**src/rtl/local_inject_ctrl_if.sv**
```systemverilog
// Injection-port bundle: NI-side offer, router-side channel occupancy, and grant/status back.
// master = NI/router driver side, slave = the injection controller.
interface local_inject_ctrl_if #(
  parameter int NUM_CHANNEL = 5,
  parameter int FLIT_W      = 64,
  parameter int FIFO_DEPTH  = 4
);
  logic [NUM_CHANNEL-1:0]        validIn;
  logic                          inj_valid;
  logic [FLIT_W-1:0]             inj_flit;
  logic                          inj_ready;
  logic [NUM_CHANNEL-1:0]        grant;
  logic [FLIT_W-1:0]             inj_flit_out;
  logic [$clog2(FIFO_DEPTH):0]   fifo_count;
  logic                          starve;

  modport master (
    output validIn, inj_valid, inj_flit,
    input  inj_ready, grant, inj_flit_out, fifo_count, starve
  );

  modport slave (
    input  validIn, inj_valid, inj_flit,
    output inj_ready, grant, inj_flit_out, fifo_count, starve
  );
endinterface

```
**src/rtl/local_inject_ctrl.sv**
```systemverilog
// Local-injection controller: queues NI flits, grants the head to the first idle channel (1-cycle head latency, no bypass).
// Backpressure: inj_ready = ~full; optional rotating priority via INJ_ROUND_ROBIN_EN, else fixed lowest-index priority.
module local_inject_ctrl #(
  parameter int NUM_CHANNEL   = 5,
  parameter int FLIT_W        = 64,
  parameter int FIFO_DEPTH    = 4,
  parameter int STARVE_THRESH = 8,
  parameter int CNT_W         = 4
) (
  input  logic              clk,
  input  logic              reset,
  local_inject_ctrl_if.slave bus
);

  localparam int PTR_W = (FIFO_DEPTH > 1) ? $clog2(FIFO_DEPTH) : 1;
  localparam int OCC_W = $clog2(FIFO_DEPTH) + 1;
  localparam int CH_W  = (NUM_CHANNEL > 1) ? $clog2(NUM_CHANNEL) : 1;

  localparam logic [OCC_W-1:0] DEPTH_V  = OCC_W'(FIFO_DEPTH);
  localparam logic [CNT_W-1:0] THRESH_V = CNT_W'(STARVE_THRESH);
  localparam logic [CNT_W-1:0] CNT_MAX  = '1;
  localparam logic [CH_W-1:0]  LAST_CH  = CH_W'(NUM_CHANNEL - 1);

  logic [FLIT_W-1:0]      mem_q [FIFO_DEPTH];
  logic [PTR_W-1:0]       wr_ptr_q, wr_ptr_d;
  logic [PTR_W-1:0]       rd_ptr_q, rd_ptr_d;
  logic [OCC_W-1:0]       count_q, count_d;
  logic [CNT_W-1:0]       starve_cnt_q, starve_cnt_d;
  logic                   starve_q, starve_d;

  logic                   fifo_empty;
  logic                   fifo_full;
  logic                   push;
  logic                   pop;
  logic [CH_W-1:0]        prio;
  logic [CH_W-1:0]        gnt_idx;
  logic                   gnt_found;
  logic [NUM_CHANNEL-1:0] grant;
  int                     idx;

  assign fifo_empty = (count_q == '0);
  assign fifo_full  = (count_q == DEPTH_V);
  assign push       = bus.inj_valid && !fifo_full;
  assign pop        = |grant;

`ifdef INJ_ROUND_ROBIN_EN
  logic [CH_W-1:0] prio_q, prio_d;

  always_comb begin
    prio_d = prio_q;
    if (pop) begin
      prio_d = (gnt_idx == LAST_CH) ? '0 : gnt_idx + 1'b1;
    end
  end

  always_ff @(posedge clk or posedge reset) begin
    if (reset) prio_q <= '0;
    else       prio_q <= prio_d;
  end

  assign prio = prio_q;
`else
  assign prio = '0;
`endif

  // Scan channels starting at the priority pointer, wrapping once; first idle channel wins.
  always_comb begin
    gnt_idx   = '0;
    gnt_found = 1'b0;
    grant     = '0;
    idx       = 0;
    if (!fifo_empty) begin
      for (int i = 0; i < NUM_CHANNEL; i++) begin
        idx = int'(prio) + i;
        if (idx >= NUM_CHANNEL) idx = idx - NUM_CHANNEL;
        if (!gnt_found && !bus.validIn[idx]) begin
          gnt_found = 1'b1;
          gnt_idx   = CH_W'(idx);
        end
      end
    end
    if (gnt_found) grant = NUM_CHANNEL'(1) << gnt_idx;
  end

  always_comb begin
    wr_ptr_d = push ? wr_ptr_q + 1'b1 : wr_ptr_q;
    rd_ptr_d = pop  ? rd_ptr_q + 1'b1 : rd_ptr_q;
    count_d  = count_q;
    case ({push, pop})
      2'b10:   count_d = count_q + 1'b1;
      2'b01:   count_d = count_q - 1'b1;
      default: count_d = count_q;
    endcase
  end

  // Non-empty without a pop means the head was blocked this cycle.
  always_comb begin
    starve_cnt_d = starve_cnt_q;
    if (pop || fifo_empty) begin
      starve_cnt_d = '0;
    end else if (starve_cnt_q != CNT_MAX) begin
      starve_cnt_d = starve_cnt_q + 1'b1;
    end
    starve_d = (starve_cnt_d >= THRESH_V);
  end

  always_ff @(posedge clk or posedge reset) begin
    if (reset) begin
      wr_ptr_q     <= '0;
      rd_ptr_q     <= '0;
      count_q      <= '0;
      starve_cnt_q <= '0;
      starve_q     <= 1'b0;
    end else begin
      wr_ptr_q     <= wr_ptr_d;
      rd_ptr_q     <= rd_ptr_d;
      count_q      <= count_d;
      starve_cnt_q <= starve_cnt_d;
      starve_q     <= starve_d;
    end
  end

  // Storage needs no reset: occupancy is governed entirely by the pointers.
  always_ff @(posedge clk) begin
    if (push) mem_q[wr_ptr_q] <= bus.inj_flit;
  end

  assign bus.inj_ready    = !fifo_full;
  assign bus.grant        = grant;
  assign bus.inj_flit_out = mem_q[rd_ptr_q];
  assign bus.fifo_count   = count_q;
  assign bus.starve       = starve_q;

endmodule

```
**src/flat_wrapper.sv**
```systemverilog
// flat-port wrapper written by rule: the top's interface ports become plain ports
module local_inject_ctrl_flat 
#(
  parameter int NUM_CHANNEL   = 5,
  parameter int FLIT_W        = 64,
  parameter int FIFO_DEPTH    = 4,
  parameter int STARVE_THRESH = 8,
  parameter int CNT_W         = 4
)
  (clk, reset, bus_validIn, bus_inj_valid, bus_inj_flit, bus_inj_ready, bus_grant, bus_inj_flit_out, bus_fifo_count, bus_starve);
  local_inject_ctrl_if #(.NUM_CHANNEL(NUM_CHANNEL), .FLIT_W(FLIT_W), .FIFO_DEPTH(FIFO_DEPTH)) bus_i ();
  input  logic clk;
  input  logic reset;
  input wire logic [$bits(bus_i.validIn)-1:0] bus_validIn;
  input wire logic [$bits(bus_i.inj_valid)-1:0] bus_inj_valid;
  input wire logic [$bits(bus_i.inj_flit)-1:0] bus_inj_flit;
  output wire logic [$bits(bus_i.inj_ready)-1:0] bus_inj_ready;
  output wire logic [$bits(bus_i.grant)-1:0] bus_grant;
  output wire logic [$bits(bus_i.inj_flit_out)-1:0] bus_inj_flit_out;
  output wire logic [$bits(bus_i.fifo_count)-1:0] bus_fifo_count;
  output wire logic [$bits(bus_i.starve)-1:0] bus_starve;
  assign bus_i.validIn = bus_validIn;
  assign bus_i.inj_valid = bus_inj_valid;
  assign bus_i.inj_flit = bus_inj_flit;
  assign bus_inj_ready = bus_i.inj_ready;
  assign bus_grant = bus_i.grant;
  assign bus_inj_flit_out = bus_i.inj_flit_out;
  assign bus_fifo_count = bus_i.fifo_count;
  assign bus_starve = bus_i.starve;
  local_inject_ctrl #(.NUM_CHANNEL(NUM_CHANNEL), .FLIT_W(FLIT_W), .FIFO_DEPTH(FIFO_DEPTH), .STARVE_THRESH(STARVE_THRESH), .CNT_W(CNT_W)) u_core (.clk(clk), .reset(reset), .bus(bus_i));
endmodule
```
**config.mk**
```make
export PLATFORM = asap7
export DESIGN_NAME = local_inject_ctrl_flat
export DESIGN_NICKNAME = d
export VERILOG_FILES = /design/src/rtl/local_inject_ctrl_if.sv /design/src/rtl/local_inject_ctrl.sv /design/src/flat_wrapper.sv
export SDC_FILE = /design/constraint.sdc
export NUM_CORES = 1
export LEC_CHECK = 0
export BUFFER_PORTS_ARGS = -buffer_cell BUFx3_ASAP7_75t_R
export CAP_MARGIN = 10
export CORE_MARGIN = 0.75
export CORE_UTILIZATION = 35
export CORNER = TC
export DETAILED_ROUTE_END_ITERATION = 8
export PLACE_DENSITY = 0.54
export SYNTH_ARGS = -nofsm -noshare
export SYNTH_HDL_FRONTEND = slang
export SYNTH_SLANG_ARGS = --single-unit
```
**constraint.sdc**
```tcl
# times in ps, capacitances in fF
create_clock -name clk -period 310 [get_ports clk]
set_input_delay 46.5 -clock clk [delete_from_list [all_inputs] [get_ports clk]]
set_output_delay 46.5 -clock clk [all_outputs]
set_load 0.5 [all_outputs]
```
Word level (Yosys, flattened, before mapping)
Memory sizes are Yosys's and may differ from the RTL's.
Cells that the tools add are included.
{ "word_totals": {"regBits": 12, "mem_count": 1, "input_bits": 72, "out_inout_bits": 74, "ramBits": 256, "wordCells": 82} }
{ "memory_table": {"columns": ["name", "depth", "word_bits", "read_ports", "rd_ports_with_merged_regs", "write_ports", "line", "rtl"], "rows": [
  ["u_core.mem_q", 4, 64, 1, 0, 1, "local_inject_ctrl.sv:24", "logic [FLIT_W-1:0] mem_q [FIFO_DEPTH];"]
]} }
{ "classes": {"shift": 1, "addsub": 5, "n_eq_ne": 4, "order_cmp": 6, "mux": 42, "n_reduce_logical": 18} }
{ "ops": {"columns": ["cell", "n"], "rows": [
  ["32-bit by 5-bit < comparator with 1-bit output (second input constant)", 5],
  ["32-bit 2-to-1 mux", 5],
  ["1-bit 2-to-1 mux", 22],
  ["3-bit 2-to-1 mux", 6],
  ["1-bit binary-select mux with 3-bit select", 5],
  ["1-bit zero test", 9],
  ["4-bit 2-to-1 mux", 2],
  ["3-bit one-hot mux with 2 select lines", 1],
  ["1-bit logical AND", 5],
  ["5-bit 2-to-1 mux", 1],
  ["5-bit OR reduction", 1],
  ["1-bit by 3-bit left shift with 5-bit output (first input constant)", 1],
  ["2-bit by 1-bit adder with 2-bit output (second input constant)", 2],
  ["4-bit by 1-bit adder with 4-bit output (second input constant)", 1],
  ["4-bit >= comparator (second input constant)", 1],
  ["4-bit != test (second input constant)", 1],
  ["3-bit by 1-bit adder with 3-bit output (second input constant)", 1],
  ["3-bit == test (second input constant)", 1],
  ["3-bit zero test", 1],
  ["3-bit by 1-bit subtractor with 3-bit output (second input constant)", 1],
  ["2-bit by 1-bit == test with 1-bit output (second input constant)", 1],
  ["2-bit == test (second input constant)", 1],
  ["2-bit nonzero test", 1],
  ["1-bit logical OR", 1]
]} }

Logic depth before layout (Yosys ltp)
Gate-level depths: netlist of run 1.
{ "logic_depth": {"word_depth": 29, "depth_mapped": 7, "ltp_nobuf": 4} }

Worst setup path after synthesis of run 1
Ideal clock, no wire load.
{ "synth_path": {"path_kind": "register to output", "from": "reg u_core.rd_ptr_q[0]", "to": "out bus_inj_flit_out[55]", "path_buffers": 3, "setup_slack_ps": 56.8, "arrival_ps": 206.7, "stages_incl_launch_ff": 7, "path_cell_list": "DFFASRHQNx1 BUFx2 BUFx2 BUFx2 NOR2x1 AO21x1 AO21x1"} }
{ "synth_between": {"elab_chain_len": 1} }
{ "synth_rtl": {"columns": ["item", "line", "rtl"], "rows": [
  ["start: declaration", "local_inject_ctrl.sv:26", "logic [PTR_W-1:0] rd_ptr_q, rd_ptr_d;"],
  ["start signal: assignment", "local_inject_ctrl.sv:116", "rd_ptr_q <= rd_ptr_d;"],
  ["memory read 4 x 64 bit", null, null],
  ["end: declaration", "flat_wrapper.sv:19", "output wire logic [$bits(bus_i.inj_flit_out)-1:0] bus_inj_flit_out;"]
]} }
Every way passes these cells.

Worst setup path after layout of run 1
{ "layout_path": {"from": "reg u_core.rd_ptr_q[1]", "to": "out bus_inj_flit_out[36]"} }
The elaborated chain is that of the path after synthesis.

==> impl_metrics.ini, run 1 <==
[sta]
setup-violations-final = 68
period_share = 1.19
slew_headroom = 0.619
timing.hold.ws_ps = 3.79
fin_skew_ps = 8.95
rsz0062_at_grt = true
period_minus_slack_ps = 368
hold_viol = 0
slew_violations = 0
clock.fmax_mhz = 2720
layout_setup_ws_ps = -57.8
worstMarginPinSlew_ps = 122

[power_and_ir_drop]
switching_power_mw = 2.01
leakagePower_nw = 190
finalPower_mw = 5.97
seqPwrFrac = 0.369
pwr_density_cell_nw_per_um2 = 27200
internal_power_mw = 3.96
p_clk_frac = 0.126
p_comb_frac = 0.505
peakVddDrop_v = 0.00761
switching_share = 0.337

[global_routing]
grt_start_max_net_pins = 65
grt-ovfl-total = 0
grt_pass1_wl_um = 6730
grt_pass1_vias = 12800
grtUsageTotal = 0.0846

[clocking]
h-tree-depth = 1
clock_latency_ps = 88
cts_made_buffers = 17
root_buffer = BUFx8
cts_tree = built
clock_sinks = 267
cts_buffer_depth = 3
clkSlewWorstSetupHoldPaths_ps = 17

[floorplanning]
start_util = 0.355
die_h_um = 24.7
ioPinCount = 146
die_width_um = 24.7
dieArea_um2 = 611
rows = 85
core_area_um2 = 532

[critical_path]
criticalPathCategory = reg -> out
max_stage_delay_ps = 63
path_cells = INVx2, BUFx10, OA211x2, AO21x1, BUFx3
path_max_fanout = 41
slowest_stage = DFFASRHQNx1
critPathRequiredTime_ps = 264
cp-start-kind = flip-flop
crit_buf_inv = 3
path_delay_family = compound AO/OA/AOI/OAI gates
arrival_ps = 321
cp-end-kind = output pin

[synth]
synthTopCellsByCount = INVx1 (269), DFFHQNx1 (256), AO21x2 (199)
yosysWarnings = 1
synth-compound-area-share = 0.280
syn_avg_cell_area_um2 = 0.122
synth_most_common_cell = INVx1
synth_area_leaders = DFFHQNx1 (40%), AO21x2 (11%), AND3x1 (9.1%)
async_flop_share = 0.0412
yosysSeqAreaShare = 0.418
yosys.area_share.simple = 0.167
synth_xor_area_frac = 0.00425
synthFlopType = DFFHQNx1
yosysTopAreaCell = DFFHQNx1
synthDistinctLibCells = 33
synth_top_cell_area_share = 0.395
synth_comb_area_leader = compound AO/OA/AOI/OAI gates
ys_seq_elements = 267
synthCells = 1545
syn_area_um2 = 189
synthAdderAreaFrac = 0

[detailed_routing]
avgRoutedWirePerCell_um = 2.26
drt_iter0_markers = 216
postRouteAntennaNets = 0
wl_um = 4450
drtPass1Iterations = 4
dr_total_vias = 13800
viasPerCell = 7.02
drc = 0

[final_layout]
drive_above_1_share = 0.367
layout.nets = 1859
diodes = 0
area.growth.synth_to_final_pct = 16.1
design_area_um2 = 219
fin_cells = 1965
final_util = 0.412

[run_status]
status = complete, but fails checks
violations = setup timing

[place]
io_buffers = 145
dp_hpwl_um = 2570
post-place-cells = 1797
gp_congestion = 0.533
post_dp_cell_area_um2 = 200

[job]
drv_cap = 0

[min_path]
hp-class = in -> reg
worst min-delay path: cells and delay by family:
family / cells / cell delay, ps
AOI/OAI and AO/OA: 1 / 24
buffers and inverters: 2 / 33
metal layers:
| layer | share of wire | wire [µm] | GRT usage |
|---|---|---|---|
| M2 | 0.43 | 1930 | 0.210 |
| M3 | 0.47 | 2090 | 0.168 |
| M4 | 0.075 | 334 | 0.0174 |
| M5 | 0.020 | 91 | 0.0153 |
| M6 | 0 | 0 | 0 |
| M7 | 0 | 0 | 0 |
final timing paths:
kind	from	end	slack, ps	cells past startpoint
max	u_core.rd_ptr_q[1]$_DFFE_PP0P_	bus_inj_flit_out[36]	-58	5
min	bus_inj_flit[16]	u_core.mem_q[3][16]$_DFFE_PP_	4	3
max reg2reg	u_core.bus.fifo_count[0]$_DFFE_PP0P_	u_core.mem_q[2][27]$_DFFE_PP_	10	7
min reg2reg	u_core.mem_q[0][5]$_DFFE_PP_	u_core.mem_q[0][5]$_DFFE_PP_	65	2
max in group asynchronous	reset	u_core.bus.fifo_count[1]$_DFFE_PP0P_	268	4
min in group asynchronous	reset	u_core.starve_cnt_q[2]$_DFF_PP0_	13	4
cell type report:
type,count,area (µm²)
clock buffer,24,5.70
clock inverter,3,0.321
fill,2704,312
inverter,271,12.0
multi-input combinational,883,85.9
sequential,267,78.8
tap,170,4.96
tie,11,0.481
timing repair buffer,336,31.0
power by group through the flow:
stage | sequential, mW | clock, mW | combinational [mW]
after floorplan | 2.22 | 0 | 2.25
after global placement | 2.24 | 0 | 2.87
after detailed placement | 2.25 | 0 | 2.88
after CTS | 2.21 | 0.764 | 2.98
after global routing | 2.23 | 0.793 | 3.18
final | 2.20 | 0.752 | 3.01
placed cells by master, fill, tap and decap left out, types with 2 or more instances in the layout:
cell	Yosys	layout
XNOR2x2	4	4
OA31x2	1	2
AND2x2	6	5
AND5x2	1	2
OA21x2	2	2
BUFx16f	0	16
INVx1	269	267
AO21x1	188	188
AOI21x1	64	64
TIEHIx1	1	11
BUFx6f	11	27
BUFx8	0	6
OR3x1	6	6
AND2x4	1	2
INVx4	2	3
BUFx12f	15	3
NOR2x1	70	69
NAND2x2	3	6
AO21x2	199	199
BUFx3	14	169
BUFx2	84	130
OA211x2	66	66
BUFx4f	0	3
DFFASRHQNx1	11	11
AND3x1	197	196
NAND2x1	65	62
DFFHQNx1	256	256
BUFx10	0	6
metrics by stage:
stage | setup slack, ps | setup TNS [ps]
5_1_grt | -70.3 | -4263
2_1_floorplan | 56.8 | 0
3_3_place_gp | 21.9 | 0
6_report | -57.8 | -3388
3_5_place_dp | 18.4 | 0
4_1_cts | -57.9 | -3506
cell families after synthesis:
kind of cell | Yosys count
other | 1
buffers and inverters | 395
AND/OR/NAND/NOR | 354
flip-flops | 267
XOR/XNOR | 5
AO/OA/AOI/OAI | 523
flip-flops by register name (all words and copies together), names as in the netlist:
signal,flops
u_core.mem_q,256
u_core.starve_cnt_q,4
u_core.bus.fifo_count,3
u_core.rd_ptr_q,2
u_core.wr_ptr_q,2
repair_timing:
item                       in CTS  in global routing
pin swaps                       6                  6
hold buffers                  113                 12
setup endpoints to repair      69                 80
hold endpoints to repair      267                 12
cloned                          0                  5
resized for setup              26                 10
setup buffers                   6                  5
Note: power is estimated with default switching activity, not from simulation.
==> run 2, diff against run 1 <==
--- a/config.mk
+++ b/config.mk
@@ -11,7 +11,7 @@
 export CORE_UTILIZATION = 35
 export CORNER = TC
 export DETAILED_ROUTE_END_ITERATION = 8
-export PLACE_DENSITY = 0.54
+export PLACE_DENSITY = 0.56
 export SYNTH_ARGS = -nofsm -noshare
 export SYNTH_HDL_FRONTEND = slang
 export SYNTH_SLANG_ARGS = --single-unit
==> constraint.sdc (replaced) <==
# times in ps, capacitances in fF
create_clock -name clk -period 325 [get_ports clk]
set_input_delay 48.75 -clock clk [delete_from_list [all_inputs] [get_ports clk]]
set_output_delay 48.75 -clock clk [all_outputs]
set_load 0.5 [all_outputs]
==> impl_metrics.ini, run 2 (synthesis results as in run 1) <==
[run_status]
status = complete, but fails checks
violations = setup timing

[clocking]
clock_sinks = 267
clock_latency_ps = 84
clkSlewWorstSetupHoldPaths_ps = 17
cts_buffer_depth = 3
cts_tree = built
cts_made_buffers = 17
h-tree-depth = 1
root_buffer = BUFx8

[critical_path]
criticalPathCategory = reg -> out
critPathRequiredTime_ps = 276
cp-end-kind = output pin
path_delay_family = compound AO/OA/AOI/OAI gates
startpoint = u_core.rd_ptr_q[1]$_DFFE_PP0P_
cp-start-kind = flip-flop
max_stage_delay_ps = 63
arrival_ps = 318
crit_buf_inv = 3
rr_startpoint = u_core.bus.fifo_count[0]$_DFFE_PP0P_
path_cells = INVx2, BUFx12f, OA211x2, AO21x1, BUFx3
path_max_fanout = 39
slowest_stage = DFFASRHQNx1

[place]
io_buffers = 145
post-place-cells = 1792
place_ws_ps = 29.6
dp_hpwl_um = 2550
gp_congestion = 0.550

[detailed_routing]
drc = 0
avgRoutedWirePerCell_um = 2.34
viasPerCell = 7.17
drt_iter0_markers = 250
wl_um = 4430
dr_total_vias = 13600
drtPass1Iterations = 4
postRouteAntennaNets = 0

[sta]
fin_skew_ps = 6.56
slew_violations = 0
worstMarginPinSlew_ps = 152
clock.fmax_mhz = 2730
setup-violations-final = 65
slew_headroom = 0.525
setup_tns_ps = -1992
hold_viol = 0
layout_setup_ws_ps = -41.4
rsz0062_at_grt = true
period_minus_slack_ps = 366
period_share = 1.13

[power_and_ir_drop]
switching_power_mw = 1.92
seqPwrFrac = 0.371
finalPower_mw = 5.69
p_comb_frac = 0.501
peakVddDrop_v = 0.00765
pwr_density_cell_nw_per_um2 = 26600
leakagePower_nw = 185
internal_power_mw = 3.77
p_clk_frac = 0.129
switching_share = 0.337

[global_routing]
grt-ovfl-total = 0
grt_start_max_net_pins = 65
grtUsageTotal = 0.0851
grt_pass1_vias = 12300
grt_pass1_wl_um = 6700

[final_layout]
fin_cells = 1894
top_register = u_core.mem_q
filler_cell_count = 2658
layout.nets = 1789
layout_commonest_cell = INVx1
seqCellArea_um2 = 78.8
drive_above_1_share = 0.340
multi_input_area_um2 = 85.4
largest_register_ffs = 256
diodes = 0
mostFrequentLayoutCells = INVx1 (267), DFFHQNx1 (256), AO21x2 (199)
area.growth.synth_to_final_pct = 13.2

[floorplanning]
die_width_um = 24.7
core_area_um2 = 532
rows = 85
start_util = 0.355
dieArea_um2 = 611
ioPinCount = 146
die_h_um = 24.7

[min_path]
hp-class = in -> reg
hp-start = bus_inj_flit[45]

[job]
drv_cap = 0
-- run 2: changes by cell type in the layout (fill, tap and decap cells not counted), sizes merged --
cell	previous run	this run
BUF	360	291
CKINVDC	0	1
OA31	2	1
INV	274	272
-- run 2: final cells by class --
class / instances / share of cell area
clock inverter: 2 / 0.00184
tap: 170 / 0.0232
timing repair buffer: 267 / 0.120
inverter: 271 / 0.0560
clock buffer: 24 / 0.0279
tie: 11 / 0.00225
sequential: 267 / 0.369
multi-input combinational: 882 / 0.400
-- run 2: timing repair --
action,in CTS,in global routing
setup buffers,2,1
hold buffers,69,0
hold endpoints to repair,258,0
gates resized for setup,37,5
gates cloned,3,1
pin swaps,6,0
setup endpoints to repair,67,68
-- run 2: per-stage QoR --
stage / utilization / hold WS, ps / cell area, µm²
after detailed placement: 0.375 / 64.9 / 199
final: 0.402 / 4.53 / 214
after global routing: 0.402 / 0.0192 / 214
after global placement: 0.375 / 64.8 / 199
after CTS: 0.401 / 0.143 / 213
after floorplan: - / 50.3 / 189
-- run 2: path summary, 6_finish.rpt --
| path | slack, ps | cells past startpoint | endpoint |
|---|---|---|---|
| min in group asynchronous | 18 | 4 | u_core.starve_cnt_q[0]$_DFF_PP0_ |
| hold / removal | 5 | 3 | u_core.mem_q[3][45]$_DFFE_PP_ |
| setup reg to reg | 16 | 6 | u_core.mem_q[1][29]$_DFFE_PP_ |
| max in group asynchronous | 279 | 4 | u_core.wr_ptr_q[1]$_DFFE_PP0P_ |
| hold reg to reg | 65 | 2 | u_core.mem_q[0][24]$_DFFE_PP_ |
| setup / recovery | -41 | 5 | bus_inj_flit_out[63] |
-- run 2: worst min-delay path: cells and delay by family --
family          cells  cell delay (ps)
buf+inv             2               33
compound gates      1               21
-- run 2: power by group through the flow --
| stage | Combinational [mW] | Sequential (mW) | Clock [mW] |
|---|---|---|---|
| global placement | 2.73 | 2.14 | 0 |
| finish | 2.85 | 2.11 | 0.732 |
| floorplan | 2.15 | 2.12 | 0 |
| CTS | 2.86 | 2.11 | 0.745 |
| global route | 3.00 | 2.13 | 0.769 |
| detailed placement | 2.74 | 2.14 | 0 |
-- run 2: metal layers --
metal / global-route usage / wire length, µm
M2: 0.210 / 1880
M3: 0.169 / 2080
M4: 0.0208 / 371
M5: 0.0131 / 97
M6: 0 / 0
M7: 0 / 0
==> run 3, diff against run 2 <==
--- a/config.mk
+++ b/config.mk
@@ -7,7 +7,6 @@
 export LEC_CHECK = 0
 export BUFFER_PORTS_ARGS = -buffer_cell BUFx3_ASAP7_75t_R
 export CAP_MARGIN = 10
-export CORE_MARGIN = 0.75
 export CORE_UTILIZATION = 35
 export CORNER = TC
 export DETAILED_ROUTE_END_ITERATION = 8
==> impl_metrics.ini, run 3 (synthesis results as in run 1) <==
[sta]
worstMarginPinSlew_ps = 153
slew_headroom = 0.521
hold_viol = 0
period_share = 1.11
clock.fmax_mhz = 2770
layout_setup_ws_ps = -36.3
period_minus_slack_ps = 361
fin_skew_ps = 6.52
setup-violations-final = 64
rsz0062_at_grt = true
slew_violations = 0
setup_tns_ps = -2064

[floorplanning]
rows = 85
ioPinCount = 146
core_area_um2 = 532
die_width_um = 25.2
die_h_um = 25.2
dieArea_um2 = 636
start_util = 0.355

[run_status]
violations = setup timing
status = complete, but fails checks

[clocking]
clock_sinks = 267
cts_buffer_depth = 3
h-tree-depth = 1
cts_made_buffers = 17
clock_latency_ps = 84
clkSlewWorstSetupHoldPaths_ps = 17
cts_tree = built
root_buffer = BUFx8

[power_and_ir_drop]
pwr_density_cell_nw_per_um2 = 27000
peakVddDrop_v = 0.00776
leakagePower_nw = 191

[critical_path]
critPathRequiredTime_ps = 276
critPathCapture = bus_inj_flit_out[5]
slowest_stage = DFFASRHQNx1
path_max_fanout = 11
path_cells = BUFx6f, BUFx12f, BUFx12f, NAND2x1, OA211x2, AO21x1, BUFx3
r2r-end = u_core.mem_q[1][42]$_DFFE_PP_
startpoint = u_core.rd_ptr_q[0]$_DFFE_PP0P_
crit_top_cell = BUFx12f
arrival_ps = 313
cp-start-kind = flip-flop
reg2reg_slack_ps = 25
max_stage_delay_ps = 59
criticalPathCategory = reg -> out
rr_startpoint = u_core.bus.fifo_count[1]$_DFFE_PP0P_
cp-end-kind = output pin
worst-r2r-cell-count = 7

[final_layout]
fin_cells = 1918
area.growth.synth_to_final_pct = 15.7
layout.nets = 1810
final_util = 0.411
top_register = u_core.mem_q
diodes = 0
drive_above_1_share = 0.353
mostFrequentLayoutCells = INVx1 (267), DFFHQNx1 (256), AO21x2 (199)
largest_register_ffs = 256
layout_commonest_cell = INVx1

[job]
drv_cap = 0

[global_routing]
grt_start_max_net_pins = 65
grt-ovfl-total = 0
grt_pass1_vias = 12600
grt_pass1_wl_um = 6990
grtUsageTotal = 0.0855

[min_path]
hp-class = in -> reg

[place]
post-place-cells = 1787
place_ws_ps = 30.4
io_buffers = 145
dp_hpwl_um = 2540
gp_congestion = 0.529

[detailed_routing]
drc = 0
viasPerCell = 7.20
postRouteAntennaNets = 0
drt_iter0_markers = 300
avgRoutedWirePerCell_um = 2.42
wl_um = 4640
dr_total_vias = 13800
drtPass1Iterations = 3
==> run 3: cell types whose count changed in the layout (fill, tap and decap cells not counted), sizes merged <==
cell,delta
BUF,+22
INV,+2
==> run 3: layout make-up <==
class / count / area, µm²
clock buffers: 25 / 6.55
clock inverters: 4 / 0.627
fillers: 2679 / 313
inverters: 271 / 12.0
multi-input cells: 882 / 85.8
flip-flops and latches: 267 / 78.8
well taps: 170 / 4.96
tie cells: 11 / 0.481
repair buffers: 288 / 29.2
==> run 3: worst max-delay path, delay by kind of cell (launching register included) <==
family	cells	cell delay, ps
AOI/OAI and AO/OA	2	62
DFF	1	59
and+or+nand+nor	1	10
buffers and inverters	4	92
==> run 3: where the power goes <==
part	total (mW)	switching (mW)	leakage, nW	internal, mW
Combinational	3.00	1.34	120	1.66
Sequential	2.11	0.282	60.4	1.82
Clock	0.794	0.363	10.7	0.431
Total	5.90	1.99	191	3.91
==> run 3: how the worst min path moves through the flow <==
stage | startpoint | to | depth (start not counted) | slack (ps)
after detailed placement | u_core.mem_q[0][3]$_DFFE_PP_ | u_core.mem_q[0][3]$_DFFE_PP_ | 2 | 65
after global routing | bus_inj_flit[55] | u_core.mem_q[3][55]$_DFFE_PP_ | 3 | 0.09
after floorplan | reset | u_core.bus.fifo_count[0]$_DFFE_PP0P_ | 1 | 50
after global placement | u_core.mem_q[0][5]$_DFFE_PP_ | u_core.mem_q[0][5]$_DFFE_PP_ | 2 | 65
after CTS | bus_inj_flit[49] | u_core.mem_q[3][49]$_DFFE_PP_ | 3 | 0.08
final | bus_inj_flit[40] | u_core.mem_q[3][40]$_DFFE_PP_ | 3 | 5
==> run 3: stage by stage <==
stage	total power, mW	instance area, µm²	hold WS [ps]
after floorplan	4.27	189	50.3
after global placement	4.87	199	64.9
after detailed placement	4.89	199	64.9
after CTS	5.92	217	0.0750
after global routing	6.13	218	0.0870
final	5.90	218	4.66
==> run 3: what timing repair did <==
item,CTS,global route
setup buffers,6,1
cloned,16,2
endpoints found under the hold margin,265,1
hold buffers,76,1
pin swaps,3,19
gates resized for setup,65,13
setup endpoints to repair,67,65
==> run 3: layer usage <==
metal,wire length [µm],share of wire,GRT usage
M2,2000,0.43,0.212
M3,2170,0.47,0.170
M4,369,0.079,0.0165
M5,105,0.023,0.0164
M6,0,0,0
M7,0,0,0
